### src/rtl/wr_axi_burst_master.sv
// AXI4 write-burst master: turns the write buffer's level burst request into one
// serialised AW / W / B transaction, popping the show-ahead FIFO once per accepted beat.
module wr_axi_burst_master #(
    parameter int AXI_ADDR_WIDTH = 28,
    parameter int LEN_WIDTH      = 9,
    parameter int DATA_WIDTH     = 256
) (
    input  logic                      ddr_clk,
    input  logic                      ddr_rstn,
    input  logic                      ddr_wreq,
    input  logic [AXI_ADDR_WIDTH-1:0] ddr_waddr,
    input  logic [LEN_WIDTH-1:0]      ddr_wr_len,
    input  logic [DATA_WIDTH-1:0]     ddr_wdata,
    output logic                      ddr_wdata_req,
    output logic                      ddr_wdone,
    output logic [AXI_ADDR_WIDTH-1:0] axi_awaddr,
    output logic [7:0]                axi_awlen,
    output logic                      axi_awvalid,
    input  logic                      axi_awready,
    output logic [DATA_WIDTH-1:0]     axi_wdata,
    output logic [DATA_WIDTH/8-1:0]   axi_wstrb,
    output logic                      axi_wlast,
    output logic                      axi_wvalid,
    input  logic                      axi_wready,
    input  logic [1:0]                axi_bresp,
    input  logic                      axi_bvalid,
    output logic                      axi_bready,
    output logic                      wr_err
);

    typedef enum logic [1:0] {S_IDLE, S_AW, S_W, S_B} state_t;

    state_t                    state, state_nxt;
    logic [AXI_ADDR_WIDTH-1:0] awaddr_nxt;
    logic [7:0]                awlen_nxt;
    logic [8:0]                beat_cnt, beat_cnt_nxt;
    logic                      awvalid_nxt, wvalid_nxt, wlast_nxt, bready_nxt;
    logic                      wdone_nxt, wr_err_nxt;
    logic                      beat_acc;

    // The FIFO is show-ahead, so the head word goes straight onto the bus.
    assign beat_acc      = axi_wvalid & axi_wready;
    assign ddr_wdata_req = beat_acc;
    assign axi_wdata     = ddr_wdata;
    assign axi_wstrb     = '1;

    always_ff @(posedge ddr_clk or negedge ddr_rstn) begin
        if (!ddr_rstn) begin
            state       <= S_IDLE;
            axi_awaddr  <= '0;
            axi_awlen   <= '0;
            beat_cnt    <= '0;
            axi_awvalid <= 1'b0;
            axi_wvalid  <= 1'b0;
            axi_wlast   <= 1'b0;
            axi_bready  <= 1'b0;
            ddr_wdone   <= 1'b0;
            wr_err      <= 1'b0;
        end else begin
            state       <= state_nxt;
            axi_awaddr  <= awaddr_nxt;
            axi_awlen   <= awlen_nxt;
            beat_cnt    <= beat_cnt_nxt;
            axi_awvalid <= awvalid_nxt;
            axi_wvalid  <= wvalid_nxt;
            axi_wlast   <= wlast_nxt;
            axi_bready  <= bready_nxt;
            ddr_wdone   <= wdone_nxt;
            wr_err      <= wr_err_nxt;
        end
    end

    always_comb begin
        state_nxt    = state;
        awaddr_nxt   = axi_awaddr;
        awlen_nxt    = axi_awlen;
        beat_cnt_nxt = beat_cnt;
        awvalid_nxt  = axi_awvalid;
        wvalid_nxt   = axi_wvalid;
        wlast_nxt    = axi_wlast;
        bready_nxt   = axi_bready;
        wdone_nxt    = 1'b0;
        wr_err_nxt   = wr_err;

        case (state)
            S_IDLE: begin
                // The wdone cycle is skipped so the buffer can advance its address first.
                if (ddr_wreq && !ddr_wdone) begin
                    if (ddr_wr_len == '0) begin
                        wr_err_nxt = 1'b1;
                    end else begin
                        awaddr_nxt  = ddr_waddr;
                        awlen_nxt   = 8'(ddr_wr_len - LEN_WIDTH'(1));
                        awvalid_nxt = 1'b1;
                        state_nxt   = S_AW;
                    end
                end
            end
            S_AW: begin
                if (axi_awready) begin
                    awvalid_nxt  = 1'b0;
                    wvalid_nxt   = 1'b1;
                    beat_cnt_nxt = '0;
                    wlast_nxt    = (axi_awlen == 8'd0);
                    state_nxt    = S_W;
                end
            end
            S_W: begin
                if (beat_acc) begin
                    if (axi_wlast) begin
                        wvalid_nxt = 1'b0;
                        wlast_nxt  = 1'b0;
                        bready_nxt = 1'b1;
                        state_nxt  = S_B;
                    end else begin
                        beat_cnt_nxt = beat_cnt + 9'd1;
                        wlast_nxt    = ((beat_cnt + 9'd1) == {1'b0, axi_awlen});
                    end
                end
            end
            S_B: begin
                if (axi_bvalid) begin
                    bready_nxt = 1'b0;
                    wdone_nxt  = 1'b1;
                    state_nxt  = S_IDLE;
                    if (axi_bresp != 2'b00) begin
                        wr_err_nxt = 1'b1;
                    end
                end
            end
            default: state_nxt = S_IDLE;
        endcase
    end

endmodule

### config.mk
export PLATFORM = asap7
export DESIGN_NAME = wr_axi_burst_master
export DESIGN_NICKNAME = d
export VERILOG_FILES = /design/src/rtl/wr_axi_burst_master.sv
export SDC_FILE = /design/constraint.sdc
export NUM_CORES = 1
export LEC_CHECK = 0
export BUFFER_PORTS_ARGS = -buffer_cell BUFx2_ASAP7_75t_R
export CAP_MARGIN = 25
export CORE_AREA = 3 3 18.5 18.7
export CORNER = BC
export CTS_CLUSTER_SIZE = 40
export DETAILED_ROUTE_END_ITERATION = 12
export DIE_AREA = 0 0 21.5 21.7
export PLACE_DENSITY = 0.66
export SYNTH_ARGS = -nofsm -noshare
export SYNTH_HDL_FRONTEND = slang
export SYNTH_SLANG_ARGS = --single-unit
### constraint.sdc
# times in ps, capacitances in fF
create_clock -name ddr_clk -period 208 [get_ports ddr_clk]
set_input_delay 31.2 -clock ddr_clk [delete_from_list [all_inputs] [get_ports ddr_clk]]
set_output_delay 31.2 -clock ddr_clk [all_outputs]
set_load 1 [all_outputs]
Word level (Yosys, flattened, before mapping)
Index checks and enable logic that the tools add are counted.
{"block": "totals", "ff_bits": 53, "in_bits": 301, "output_inout_bits": 331, "wordCells": 79}
{"block": "op_classes", "addsub": 2, "n_eq_ne": 13, "muxes": 34, "bitwise": 2, "n_reduce_logical": 18}
{"cell": "9-bit two-way mux", "count": 3}
{"cell": "1-bit two-way mux", "count": 18}
{"cell": "2-bit != test (second input constant)", "count": 9}
{"cell": "9-bit case mux with 2 select lines", "count": 1}
{"cell": "4-bit AND reduction", "count": 4}
{"cell": "2-bit two-way mux", "count": 6}
{"cell": "1-bit case mux with 2 select lines", "count": 5}
{"cell": "2-bit nonzero test", "count": 5}
{"cell": "9-bit by 1-bit adder with 9-bit output (second input constant)", "count": 1}
{"cell": "9-bit by 8-bit == test with 1-bit output", "count": 1}
{"cell": "9-bit zero test", "count": 1}
{"cell": "8-bit zero test", "count": 1}
{"cell": "2-bit case mux with 4 select lines", "count": 1}
{"cell": "8-bit by 1-bit subtractor with 8-bit output (second input constant)", "count": 1}
{"cell": "3-bit AND reduction", "count": 2}
{"cell": "6-bit AND reduction", "count": 1}
{"cell": "5-bit AND reduction", "count": 1}
{"cell": "2-bit == test (second input constant)", "count": 2}
{"cell": "2-bit by 1-bit == test with 1-bit output (second input constant)", "count": 1}
{"cell": "2-bit zero test", "count": 1}
{"cell": "1-bit AND", "count": 1}
{"cell": "1-bit logical AND", "count": 1}
{"cell": "1-bit zero test", "count": 1}
{"cell": "1-bit inverter", "count": 1}

Longest topological paths before layout
Gate-level depths: netlist of the first run.
{"block": "depth", "word_depth": 5, "ltp_mapped": 7, "ltp_nobuf": 5}

Worst setup path before layout of the first run
No wires, ideal clock.
{"block": "synth_path", "kind": "register -> register", "startpoint": "register beat_cnt[1]", "endpoint": "register axi_wlast", "setup_time_ps": 14.7, "arrival_time_ps": 185.2, "t_required_ps": 193.3, "setup_slack_ps": 8.1, "path_stages_with_launch": 7, "n_path_buf": 1, "period_less_slack_ps": 199.9, "cell_sequence": "DFFASRHQNx1 -> OR4x1 -> BUFx3 -> OR3x1 -> XNOR2x2 -> AND3x1 -> AO31x2"}
{"block": "synth_via", "elab_chain_cells": 5}
{"item": "from (decl)", "line": "36", "text": "logic [8:0] beat_cnt, beat_cnt_nxt;"}
{"item": "from (signal assigned)", "line": "63", "text": "beat_cnt <= beat_cnt_nxt;"}
{"item": "9-bit by 1-bit adder with 9-bit output", "line": "117", "text": "wlast_nxt = ((beat_cnt + 9'd1) == {1'b0, axi_awlen});"}
{"item": "9-bit by 8-bit == test with 1-bit output", "line": "117"}
{"item": "1-bit two-way mux", "line": "110", "text": "if (axi_wlast) begin"}
{"item": "1-bit two-way mux", "line": "109", "text": "if (beat_acc) begin"}
{"item": "1-bit case mux with 2 select lines", "line": "85", "text": "case (state)"}
{"item": "to (signal assigned)", "line": "66", "text": "axi_wlast <= wlast_nxt;"}
{"item": "to (decl)", "line": "22", "text": "output logic axi_wlast,"}
Every way passes these cells. The select of a mux whose other input is x is not followed.
A chain may end at the register's enable or synchronous reset.

Worst setup path in the final report of the first run
{"block": "layout_path", "startpoint": "register beat_cnt[3]", "endpoint": "register axi_wlast"}
The elaborated chain is that of the path after synthesis.

==> results of run 1 <==
## worst max-delay path by stage
stage                        startpoint            end  slack (ps)  cells past startpoint
after global placement    ddr_wr_len[1]   axi_awlen[4]           6                      6
after CTS                   beat_cnt[3]      axi_wlast          11                      5
after global routing        beat_cnt[1]      axi_wlast           4                      5
final                       beat_cnt[3]      axi_wlast          10                      5
after floorplan             beat_cnt[1]      axi_wlast           8                      6
after detailed placement  ddr_wr_len[1]  axi_awaddr[6]           4                      6
## synthesized netlist by cell type, types with 6 or more instances
| cell | n |
|---|---|
| INVx1 | 50 |
| AND4x1 | 7 |
| AND3x1 | 37 |
| OA21x2 | 14 |
| AO21x1 | 20 |
| NAND2x1 | 6 |
| XNOR2x2 | 13 |
| OAI21x1 | 11 |
| BUFx3 | 6 |
| OR3x1 | 9 |
| BUFx2 | 293 |
| AO21x2 | 22 |
| AND2x2 | 7 |
| DFFASRHQNx1 | 53 |
## flip-flops by register name (all words and copies together) (netlist names)
name and count:
state 2, axi_awvalid 1, beat_cnt 9, axi_wvalid 1
axi_bready 1, axi_wlast 1, ddr_wdone 1, wr_err 1
axi_awaddr 28, axi_awlen 8
## metal layers
metal	track usage	share of wire	routed length [um]	up-vias
M7	0	0	0	-
M6	0.0244	0.044	87	2
M5	0.0424	0.17	328	160
M4	0.0576	0.23	459	419
M3	0.0568	0.28	543	299
M2	0.0747	0.28	542	1868
M1	-	-	-	1264
## through the flow
| stage | hold WS [ps] | cells |
|---|---|---|
| after floorplan | 14.3 | 666 |
| after global placement | 44.5 | 582 |
| after detailed placement | 44.8 | 582 |
| after CTS | 0.00510 | 597 |
| after global routing | 0.238 | 598 |
| final | 2.09 | 598 |
## cells by family (layout without fill, tap and decap cells)
logic type                count (synthesis)  after routing  synth area share
AOI/OAI and AO/OA                        74             74             0.122
xor gates and xnor gates                 16             16            0.0408
buffers and inverters                   354            172             0.393
DFF                                      53             53             0.320
other                                     1             85          0.000696
and+or+nand+nor                          84             84             0.124
## worst min-delay path: cells and delay by family
| family | cells | cell delay, ps |
|---|---|---|
| AND/OR/NAND/NOR | 1 | 10 |
| AO/OA/AOI/OAI | 1 | 12 |
| buffers and inverters | 1 | 10 |
## final cells by class
type | instances | share of cell area
Clock inverter | 3 | 0.00968
Tap cell | 114 | 0.0581
Inverter | 51 | 0.0392
Multi-Input combinational cell | 174 | 0.315
Tie cell | 85 | 0.0650
Sequential cell | 53 | 0.351
Clock buffer | 5 | 0.00892
Timing Repair Buffer | 113 | 0.153
## power by group
| group | switching, mW | total (mW) | leakage (nW) | internal (mW) |
|---|---|---|---|---|
| clock | 0.150 | 0.223 | 0.659 | 0.0731 |
| combinational | 0.0359 | 0.0611 | 26.0 | 0.0252 |
| sequential | 0.000222 | 0.232 | 5.62 | 0.232 |
## timing repair
item | CTS | global route
resized for setup | 0 | 0
hold buffers | 7 | 1
hold endpoints to repair | 27 | 1
==> summary.md, run 1 <==
| Metric | Value |
|---|---|
| Status | complete, no violations |
| Achievable Freq | 5060 MHz |
| Reg2reg start | beat_cnt[3] |
| Total global routing overflow | 0 |
| Netlist cell types | 33 |
| I/O Buffers | 87 |
| Startpoint types | flip-flop |
| PwrDens | 9030 nW/um^2 |
| Synth top area cells | BUFx2, DFFASRHQNx1, AND3x1 |
| RSZ-0062 raised after global routing | no |
| Cell Area, Synth | 62.9 um^2 |
| Pleak | 32.3 nW |
| First-pass GRT wire length | 2.61 mm |
| Yosys warning total | 1 |
| First-pass iteration count of the detailed router | 3 |
| Synth top area share | 0.340 |
| Worst-path clk slew | 25 ps |
| Initial drt markers | 49 |
| CTS Buf Count | 5 |
| Vias in the first global route | 3,755 |
| Critical Path Max Stage Delay | 47 ps |
| Final setup margin | 10.4 ps |
| FILL cells | 1,102 |
| # rows | 57 |
| Slew @ Worst Pin | 83.2 ps |
| ANT cells | 0 |
| Max IR drop VDD | 0.00313 V |
| # DRC | 0 |
| H-Tree Depth | 2 |
| WL final | 1.96 mm |
| Crit path kind | flip-flop to flip-flop |
| Fin. max-slew vios | 0 |
| DR WL/cell | 3.28 um |
| ANT nets after route | 0 |
| Post-route clock period utilization | 0.950 |
| Synth Area per Inst | 0.108 um^2 |
| Cell family with most CP delay | simple AND/OR/NAND/NOR gates |
| CTS Sinks | 53 |
| Post-CTS setup buffer count | 0 |
| Hold WC Path Type | input pin to flip-flop |
| Routed vias | 4,012 |
| Detailed placer's ending HPWL | 1.65 mm |
| Post-route cell area | 57.2 um^2 |
| Mapped Cells | 582 |
| Commonest non-fill, non-tap cell in the layout | BUFx2 |
| Worst-path cell chain | OR4x1 > OR3x1 > XNOR2x2 > AND3x1 > AO31x2 |
| Hold path depth | 3 |
| WP data arrival | 233 ps |
| Asr flop ratio synth | 1.00 |
| Worst Hold Launch | ddr_waddr[16] |
| Die area | 467 um^2 |
| RR Endpoint | axi_wlast |
| Largest net degree at the start of global routing | 33 |
| Core box area | 238 um^2 |
| Maximum fanout along the worst path | 7 |
| CTS max path bufs | 2 |
| Relative slew margins | 0.740 |
| Worst Setup End Kind | flip-flop |
| R2r setup slk | 10 ps |
| Worst R2R Path Depth | 5 |
| Worst-Skew Late Latency | 49 ps |
| DP Area | 55.6 um^2 |
| Seq/Total Area, Yosys | 0.320 |
| Setup WS pre-CTS | 3.85 ps |
| Root Driver | BUFx4 |
| Slowest CP cell | OR4x1 |
| Final-report hold violation count | 0 |
| Post-synthesis register bit count | 53 |
| Most frequent cells in the layout | BUFx2, TIEHIx1, DFFASRHQNx1 |
| Synth area leader | BUFx2 |
| Final core area utilization | 0.241 |
| GPL Wtd Cong | 0.516 |
| Final setup violation count | 0 |
| Final Skew | 5.18 ps |
| WP data required | 244 ps |
| Setup TNS | 0 ps |
| Synth Flop Type | DFFASRHQNx1 |
| Share of layout cells above drive strength 1 | 0.395 |
| TritonCTS clock tree | done |
| Area grow syn2layout | -8.98% |
| Min Tclk post-route | 198 ps |
| Reg area | 20.1 um^2 |
| Critical path buffers and inverters | 0 |
| GRT Total Usage | 0.0475 |
| Die height | 21.7 um |
| Max Cap Violations | 0 |
| Total Power | 0.516 mW |
| Multi-input gate area | 18.0 um^2 |
| DR vias/cell | 6.71 |
| Hold Path Sink | axi_awaddr[16] |
| Post-layout net count | 784 |
| Die width | 21.5 um |
| # IOs | 632 |
| Initial Utilization | 0.264 |
No activity file was read; power rests on OpenSTA's default activity.
==> run 2: changes to the inputs <==
- clock period: 208 -> 253 ps (I/O delays scaled with it)
==> summary.md, run 2 (synthesized netlist as in run 1, its figures left out) <==
| Metric | Value |
|---|---|
| Status | complete, no violations |
| Die width | 21.5 um (unchanged) |
| WP data required | 288 ps (+44 ps) |
| PwrDens | 7650 nW/um^2 (-15%) |
| # rows | 57 (unchanged) |
| RR Endpoint | axi_wlast |
| Post-route clock period utilization | 0.829 (-0.121) |
| WP data arrival | 245 ps (+11 ps) |
| DRT M2 WL | 537 um (-0.92%) |
| Post-cts hold buffer count | 0 (-7) |
| Share of layout cells above drive strength 1 | 0.371 (-0.0234) |
| Cell family with most CP delay | simple AND/OR/NAND/NOR gates |
| Fin. max-slew vios | 0 (unchanged) |
| Final core area utilization | 0.234 (-0.00687) |
| M3 WL post-DR | 551 um (+1.5%) |
| Root Driver | BUFx4 |
| Total Power | 0.425 mW (-18%) |
| Worst-Skew Late Latency | 46 ps (-3 ps) |
| Max IR drop VDD | 0.00360 V (+15%) |
| Pleak | 31.0 nW (-4.1%) |
| Maximum fanout along the worst path | 7 (unchanged) |
| # IOs | 632 (unchanged) |
| GRT Total Usage | 0.0474 (-0.000137) |
| Startpoint types | flip-flop |
| Achievable Freq | 4770 MHz (-5.8%) |
| Setup TNS | 0 ps (unchanged) |
| Relative slew margins | 0.401 (-0.339) |
| Placed cell count | 572 (-1.7%) |
| Routed vias | 3,952 (-1.5%) |
| Crit path kind | flip-flop to flip-flop |
| Final std cells w/o fill | 580 (-3.0%) |
| DP Area | 54.7 um^2 (-1.6%) |
| Final Skew | 3.37 ps (-1.81 ps) |
| Final-report hold violation count | 0 (unchanged) |
| Die height | 21.7 um (unchanged) |
| Commonest non-fill, non-tap cell in the layout | BUFx2 |
| # DRC | 0 (unchanged) |
| Setup WS pre-CTS | 30.0 ps (+26.2 ps) |
| Largest net degree at the start of global routing | 54 (+64%) |
| PostCTS Resize Cnt | 0 (unchanged) |
| Initial drt markers | 67 (+37%) |
| TritonCTS clock tree | done |
| Core box area | 238 um^2 (unchanged) |
| H-Tree Depth | 2 (unchanged) |
| FILL cells | 1,083 (-1.7%) |
| RSZ-0062 raised after global routing | no |
| Worst Setup End Kind | flip-flop |
| Reg2reg start | beat_cnt[2] |
| GPL Wtd Cong | 0.521 (+1.1%) |
| Max Cap Violations | 0 (unchanged) |
| CTS max path bufs | 2 (unchanged) |
| Die area | 467 um^2 (unchanged) |
| ANT cells | 0 (unchanged) |
| Area grow syn2layout | -11.6% |
| Fin Hold WS | 4.00 ps (+1.91 ps) |
| Critical Path Max Stage Delay | 58 ps (+11 ps) |
| Number of flip-flops under the largest register name | 28 (unchanged) |
| Critical path buffers and inverters | 0 (unchanged) |
| Post-CTS setup buffer count | 0 (unchanged) |
| Total global routing overflow | 0 (unchanged) |
| Largest Register | axi_awaddr |
| Slowest CP cell | DFFASRHQNx1 |
| Detailed placer's ending HPWL | 1.64 mm (-0.54%) |
| Final setup violation count | 0 (unchanged) |
| WL final | 1.97 mm (+0.15%) |
| Worst-path cell chain | OR4x1 > OR3x1 > XNOR2x2 > AND3x1 > AO31x2 |
| Hold Path Sink | axi_awaddr[1] |
| I/O Buffers | 87 (unchanged) |
| CTS Buf Count | 5 (unchanged) |
| Post-layout net count | 766 (-2.3%) |
| DR vias/cell | 6.81 (+1.6%) |
| Final setup margin | 43.2 ps (+32.8 ps) |
| M4 WL | 465 um (+1.3%) |
| Worst Hold Launch | ddr_waddr[1] |
| Min Tclk post-route | 210 ps (+12.2 ps) |
| Slew @ Worst Pin | 192 ps (+108 ps) |
| R2r setup slk | 43 ps (+33 ps) |
| First-pass iteration count of the detailed router | 4 (+1) |
| Worst-path clk slew | 23 ps (-2 ps) |
| Initial Utilization | 0.264 (unchanged) |
| Worst R2R Path Depth | 5 (unchanged) |
| Post-route cell area | 55.6 um^2 (-2.9%) |
| ANT nets after route | 0 (unchanged) |
| Biggest regs | axi_awaddr: 28 flops, beat_cnt: 9 flops, axi_awlen: 8 flops |
| Hold path depth | 2 (-1) |
| Most frequent cells in the layout | BUFx2, TIEHIx1, DFFASRHQNx1 |
| Vias in the first global route | 3,677 (-2.1%) |
| Hold WC Path Type | input pin to flip-flop |
| DR WL/cell | 3.39 um (+3.3%) |
| First-pass GRT wire length | 2.59 mm (-0.46%) |
| CTS Sinks | 53 (unchanged) |
## run 2: layout make-up
| type | instances | area [um^2] | share of cell area |
|---|---|---|---|
| Inverter | 51 | 2.25 | 0.0404 |
| Multi-Input combinational cell | 174 | 18.0 | 0.325 |
| Tap cell | 114 | 3.32 | 0.0598 |
| Timing Repair Buffer | 95 | 7.28 | 0.131 |
| Tie cell | 85 | 3.72 | 0.0669 |
| Sequential cell | 53 | 20.1 | 0.361 |
| Clock buffer | 6 | 0.744 | 0.0134 |
| Clock inverter | 2 | 0.146 | 0.00262 |
## run 2: metal layers
metal | part of all wire | GRT usage | vias up
M5 | 0.17 | 0.0421 | 154
M6 | 0.043 | 0.0234 | 8
M3 | 0.28 | 0.0574 | 321
M1 | - | - | 1228
M4 | 0.24 | 0.0584 | 426
M7 | 0.00051 | 0 | -
M2 | 0.27 | 0.0736 | 1815
## run 2: worst register-to-register path: cells and delay by family (launching register included)
kind                      cells  stage delay [ps]
AOI/OAI and AO/OA             1               16
xor gates and xnor gates      1               23
and+or+nand+nor               3              102
DFF                           1               58
## run 2: report_power, final
part	switching [mW]	internal (mW)	leakage [nW]	total [mW]
logic	0.0286	0.0173	24.7	0.0460
registers	0.000417	0.191	5.62	0.191
clock network	0.109	0.0790	0.707	0.188
total	0.138	0.287	31.0	0.425
## run 2: worst max path at each step
| stage | from | to | slack (ps) | cells after the start |
|---|---|---|---|---|
| final | beat_cnt[2] | axi_wlast | 43 | 5 |
| after global routing | beat_cnt[2] | axi_wlast | 39 | 5 |
| after detailed placement | ddr_wr_len[0] | axi_awlen[2] | 30 | 7 |
| after floorplan | beat_cnt[1] | axi_wlast | 53 | 6 |
| after global placement | ddr_wr_len[0] | axi_awlen[0] | 31 | 7 |
| after CTS | beat_cnt[2] | axi_wlast | 44 | 5 |
==> run 3: changes to the inputs <==
- ABC_AREA: default -> 1
- CORE_AREA: 3 3 18.5 18.7 -> default
- CORE_MARGIN: default -> 3
- CORE_UTILIZATION: default -> 30
- DIE_AREA: 0 0 21.5 21.7 -> default
- PLACE_DENSITY: 0.66 -> 0.69
- clock period: 253 -> 210 ps (I/O delays scaled with it)
==> summary.md, run 3 <==
| Metric | Value |
|---|---|
| Status | complete, no violations |
| # IOs | 632 (unchanged) |
| Worst-path clk slew | 27 ps (+4 ps) |
| GPL Wtd Cong | 0.518 (-0.73%) |
| Slew @ Worst Pin | 110 ps (-81.5 ps) |
| Initial drt markers | 44 (-34%) |
| Vias in the first global route | 4,324 (+18%) |
| Fin. max-slew vios | 0 (unchanged) |
| ANT nets after route | 0 (unchanged) |
| # DRC | 0 (unchanged) |
| Slowest CP cell | DFFASRHQNx1 |
| GRT Total Usage | 0.0501 (+0.00269) |
| Post-route clock period utilization | 0.951 (+0.122) |
| Largest net degree at the start of global routing | 32 (-41%) |
| Yosys warning total | 1 (unchanged) |
| Cell Area, Synth | 76.7 um^2 (+22%) |
| DP Area | 68.6 um^2 (+25%) |
| Crit path kind | flip-flop to flip-flop |
| Most frequent cells in the layout | BUFx2, TIEHIx1, INVx1 |
| ANT cells | 0 (unchanged) |
| CTS max path bufs | 2 (unchanged) |
| Synth top area share | 0.278 (-0.0614) |
| Reg2reg start | state[0] |
| Worst Setup End Kind | flip-flop |
| Share of layout cells above drive strength 1 | 0.361 (-0.0104) |
| Synth area leader | BUFx2 |
| Post-layout net count | 893 (+17%) |
| Pleak | 33.0 nW (+6.3%) |
| Synth top cells by count | BUFx2, INVx1, DFFASRHQNx1 |
| Min Tclk post-route | 200 ps (-10.1 ps) |
| DR WL/cell | 3.00 um (-12%) |
| TritonCTS clock tree | done |
| Total global routing overflow | 0 (unchanged) |
| First element of the critical path | state[0] |
| Worst-Skew Late Latency | 47 ps (+2 ps) |
| Core box area | 249 um^2 (+5.0%) |
| Die width | 22.0 um (+2.3%) |
| Asr flop ratio synth | 1.00 (unchanged) |
| Worst Hold Launch | ddr_waddr[26] |
| DR vias/cell | 6.51 (-4.5%) |
| WP data arrival | 233 ps (-11 ps) |
| Post-CTS setup buffer count | 0 (unchanged) |
| Biggest regs | axi_awaddr: 28 flops, beat_cnt: 9 flops, axi_awlen: 8 flops |
| Routed vias | 4,615 (+17%) |
| WL final | 2.13 mm (+8.1%) |
| Initial Utilization | 0.308 (+0.0431) |
| Count leader, synth | BUFx2 |
| RSZ-0062 raised after global routing | no |
| Hold WC Path Type | input pin to flip-flop |
| Max Cap Violations | 0 (unchanged) |
| Root Driver | BUFx4 |
| Reg area | 20.1 um^2 (unchanged) |
| Number of flip-flops under the largest register name | 28 (unchanged) |
| CTS Buf Count | 5 (unchanged) |
| Commonest non-fill, non-tap cell in the layout | BUFx2 |
| Startpoint types | flip-flop |
| WP data required | 244 ps (-44 ps) |
| H-Tree Depth | 2 (unchanged) |
| Die area | 484 um^2 (+3.7%) |
| Setup TNS | 0 ps (unchanged) |
| First-pass iteration count of the detailed router | 4 (unchanged) |
| PostCTS Resize Cnt | 0 (unchanged) |
| Seq/Total Area, Yosys | 0.262 (-0.0578) |
| Final-report hold violation count | 0 (unchanged) |
| Worst-path cell chain | INVx1 > NOR2x1 > OAI21x1 > OA21x2 > INVx1 > NOR2x1 > AND3x1 > AO21x1 |
| Synth top area cells | BUFx2, DFFASRHQNx1, NOR3x1 |
| I/O Buffers | 87 (unchanged) |
| # rows | 58 (+1.8%) |
| Largest Register | axi_awaddr |
| Post-cts hold buffer count | 30 (+30) |
| Area grow syn2layout | -6.35% |
| Synth Flop Type | DFFASRHQNx1 |
| Synth Area per Inst | 0.115 um^2 (+6.7%) |
| CTS Sinks | 53 (unchanged) |
| PwrDens | 33,000 nW/um^2 (+330%) |
| First-pass GRT wire length | 2.88 mm (+11%) |
| Die height | 22.0 um (+1.3%) |
| Post-synthesis register bit count | 53 (unchanged) |
| Max IR drop VDD | 0.00871 V (+140%) |
| Final setup violation count | 0 (unchanged) |
| Detailed placer's ending HPWL | 1.78 mm (+8.5%) |
| Post-route cell area | 71.9 um^2 (+29%) |
| Multi-input gate area | 29.3 um^2 (+63%) |
| Relative slew margins | 0.656 (+0.255) |
| Netlist cell types | 30 (-9.1%) |
| Maximum fanout along the worst path | 9 (+2) |
| Mapped Cells | 666 (+14%) |
| Critical Path Max Stage Delay | 54 ps (-4 ps) |
| Achievable Freq | 5010 MHz (+5.0%) |
| FILL cells | 1,171 (+8.1%) |
| Final Skew | 4.22 ps (+0.850 ps) |
==> run 3: cell types whose count changed after synthesis, moves of 20 or more <==
cell     previous run  this run
NOR3x1              1        41
INVx1              50        70
NOR2x2              0        32
NOR2x1              4        27
AO21x2             22         0
AOI21x1             4        43
AND3x1             37         4
==> run 3: worst paths after layout <==
check / depth (start not counted) / endpoint / slack, ps
max in group asynchronous: 3 / beat_cnt[8] / 133
max: 8 / beat_cnt[2] / 10
min in group asynchronous: 2 / axi_awaddr[9] / 10
min reg2reg: 1 / axi_bready / 40
max reg2reg: 8 / beat_cnt[2] / 10
min: 4 / axi_awaddr[26] / 8
==> run 3: metal layers <==
metal  up-vias  global-route usage  wire length (um)
M7           -             0.00221                11
M6          18              0.0366               149
M5         192              0.0281               264
M4         422              0.0456               373
M3         264              0.0770               734
M2        2194              0.0787               592
M1        1525                   -                 -
==> run 3: power by group <==
group | internal (mW) | switching, mW
clock | 0.0710 | 0.148
sequential | 0.611 | 0.0928
combinational | 0.594 | 0.853
total | 1.28 | 1.09
==> run 3: logic make-up (layout without fill, tap and decap cells) <==
group / after synthesis / after routing / synth area share
xor+xnor: 13 / 13 / 0.0274
flops: 53 / 53 / 0.262
other cells: 1 / 85 / 0.000570
simple gates: 145 / 145 / 0.246
compound gates: 73 / 73 / 0.109
buf+inv: 381 / 224 / 0.355
==> run 3: area by class of cell <==
class,instances,area share
Clock buffer,5,0.00710
Clock inverter,3,0.00731
Inverter,75,0.0469
Multi-Input combinational cell,231,0.408
Sequential cell,53,0.280
Tap cell,116,0.0471
Tie cell,85,0.0517
Timing Repair Buffer,141,0.152
==> run 3: worst max-delay path, delay by kind of cell, from the launching register on <==
kind | cells | cell delay [ps]
compound gates | 3 | 45
buf+inv | 2 | 25
flops | 1 | 54
simple gates | 3 | 63
==> run 3: metrics by stage <==
| stage | instances | hold slack, ps | setup WS [ps] | power (mW) | util |
|---|---|---|---|---|---|
| 2_1_floorplan | 750 | 14.6 | 15.7 | 2.00 | - |
| 3_3_place_gp | 671 | 40.2 | 9.70 | 2.17 | 0.275 |
| 3_5_place_dp | 671 | 40.1 | 8.42 | 2.18 | 0.275 |
| 4_1_cts | 709 | 6.73 | 8.19 | 2.41 | 0.288 |
| 5_1_grt | 709 | 6.10 | 2.14 | 2.49 | 0.288 |
| 6_report | 709 | 7.88 | 10.3 | 2.37 | 0.288 |
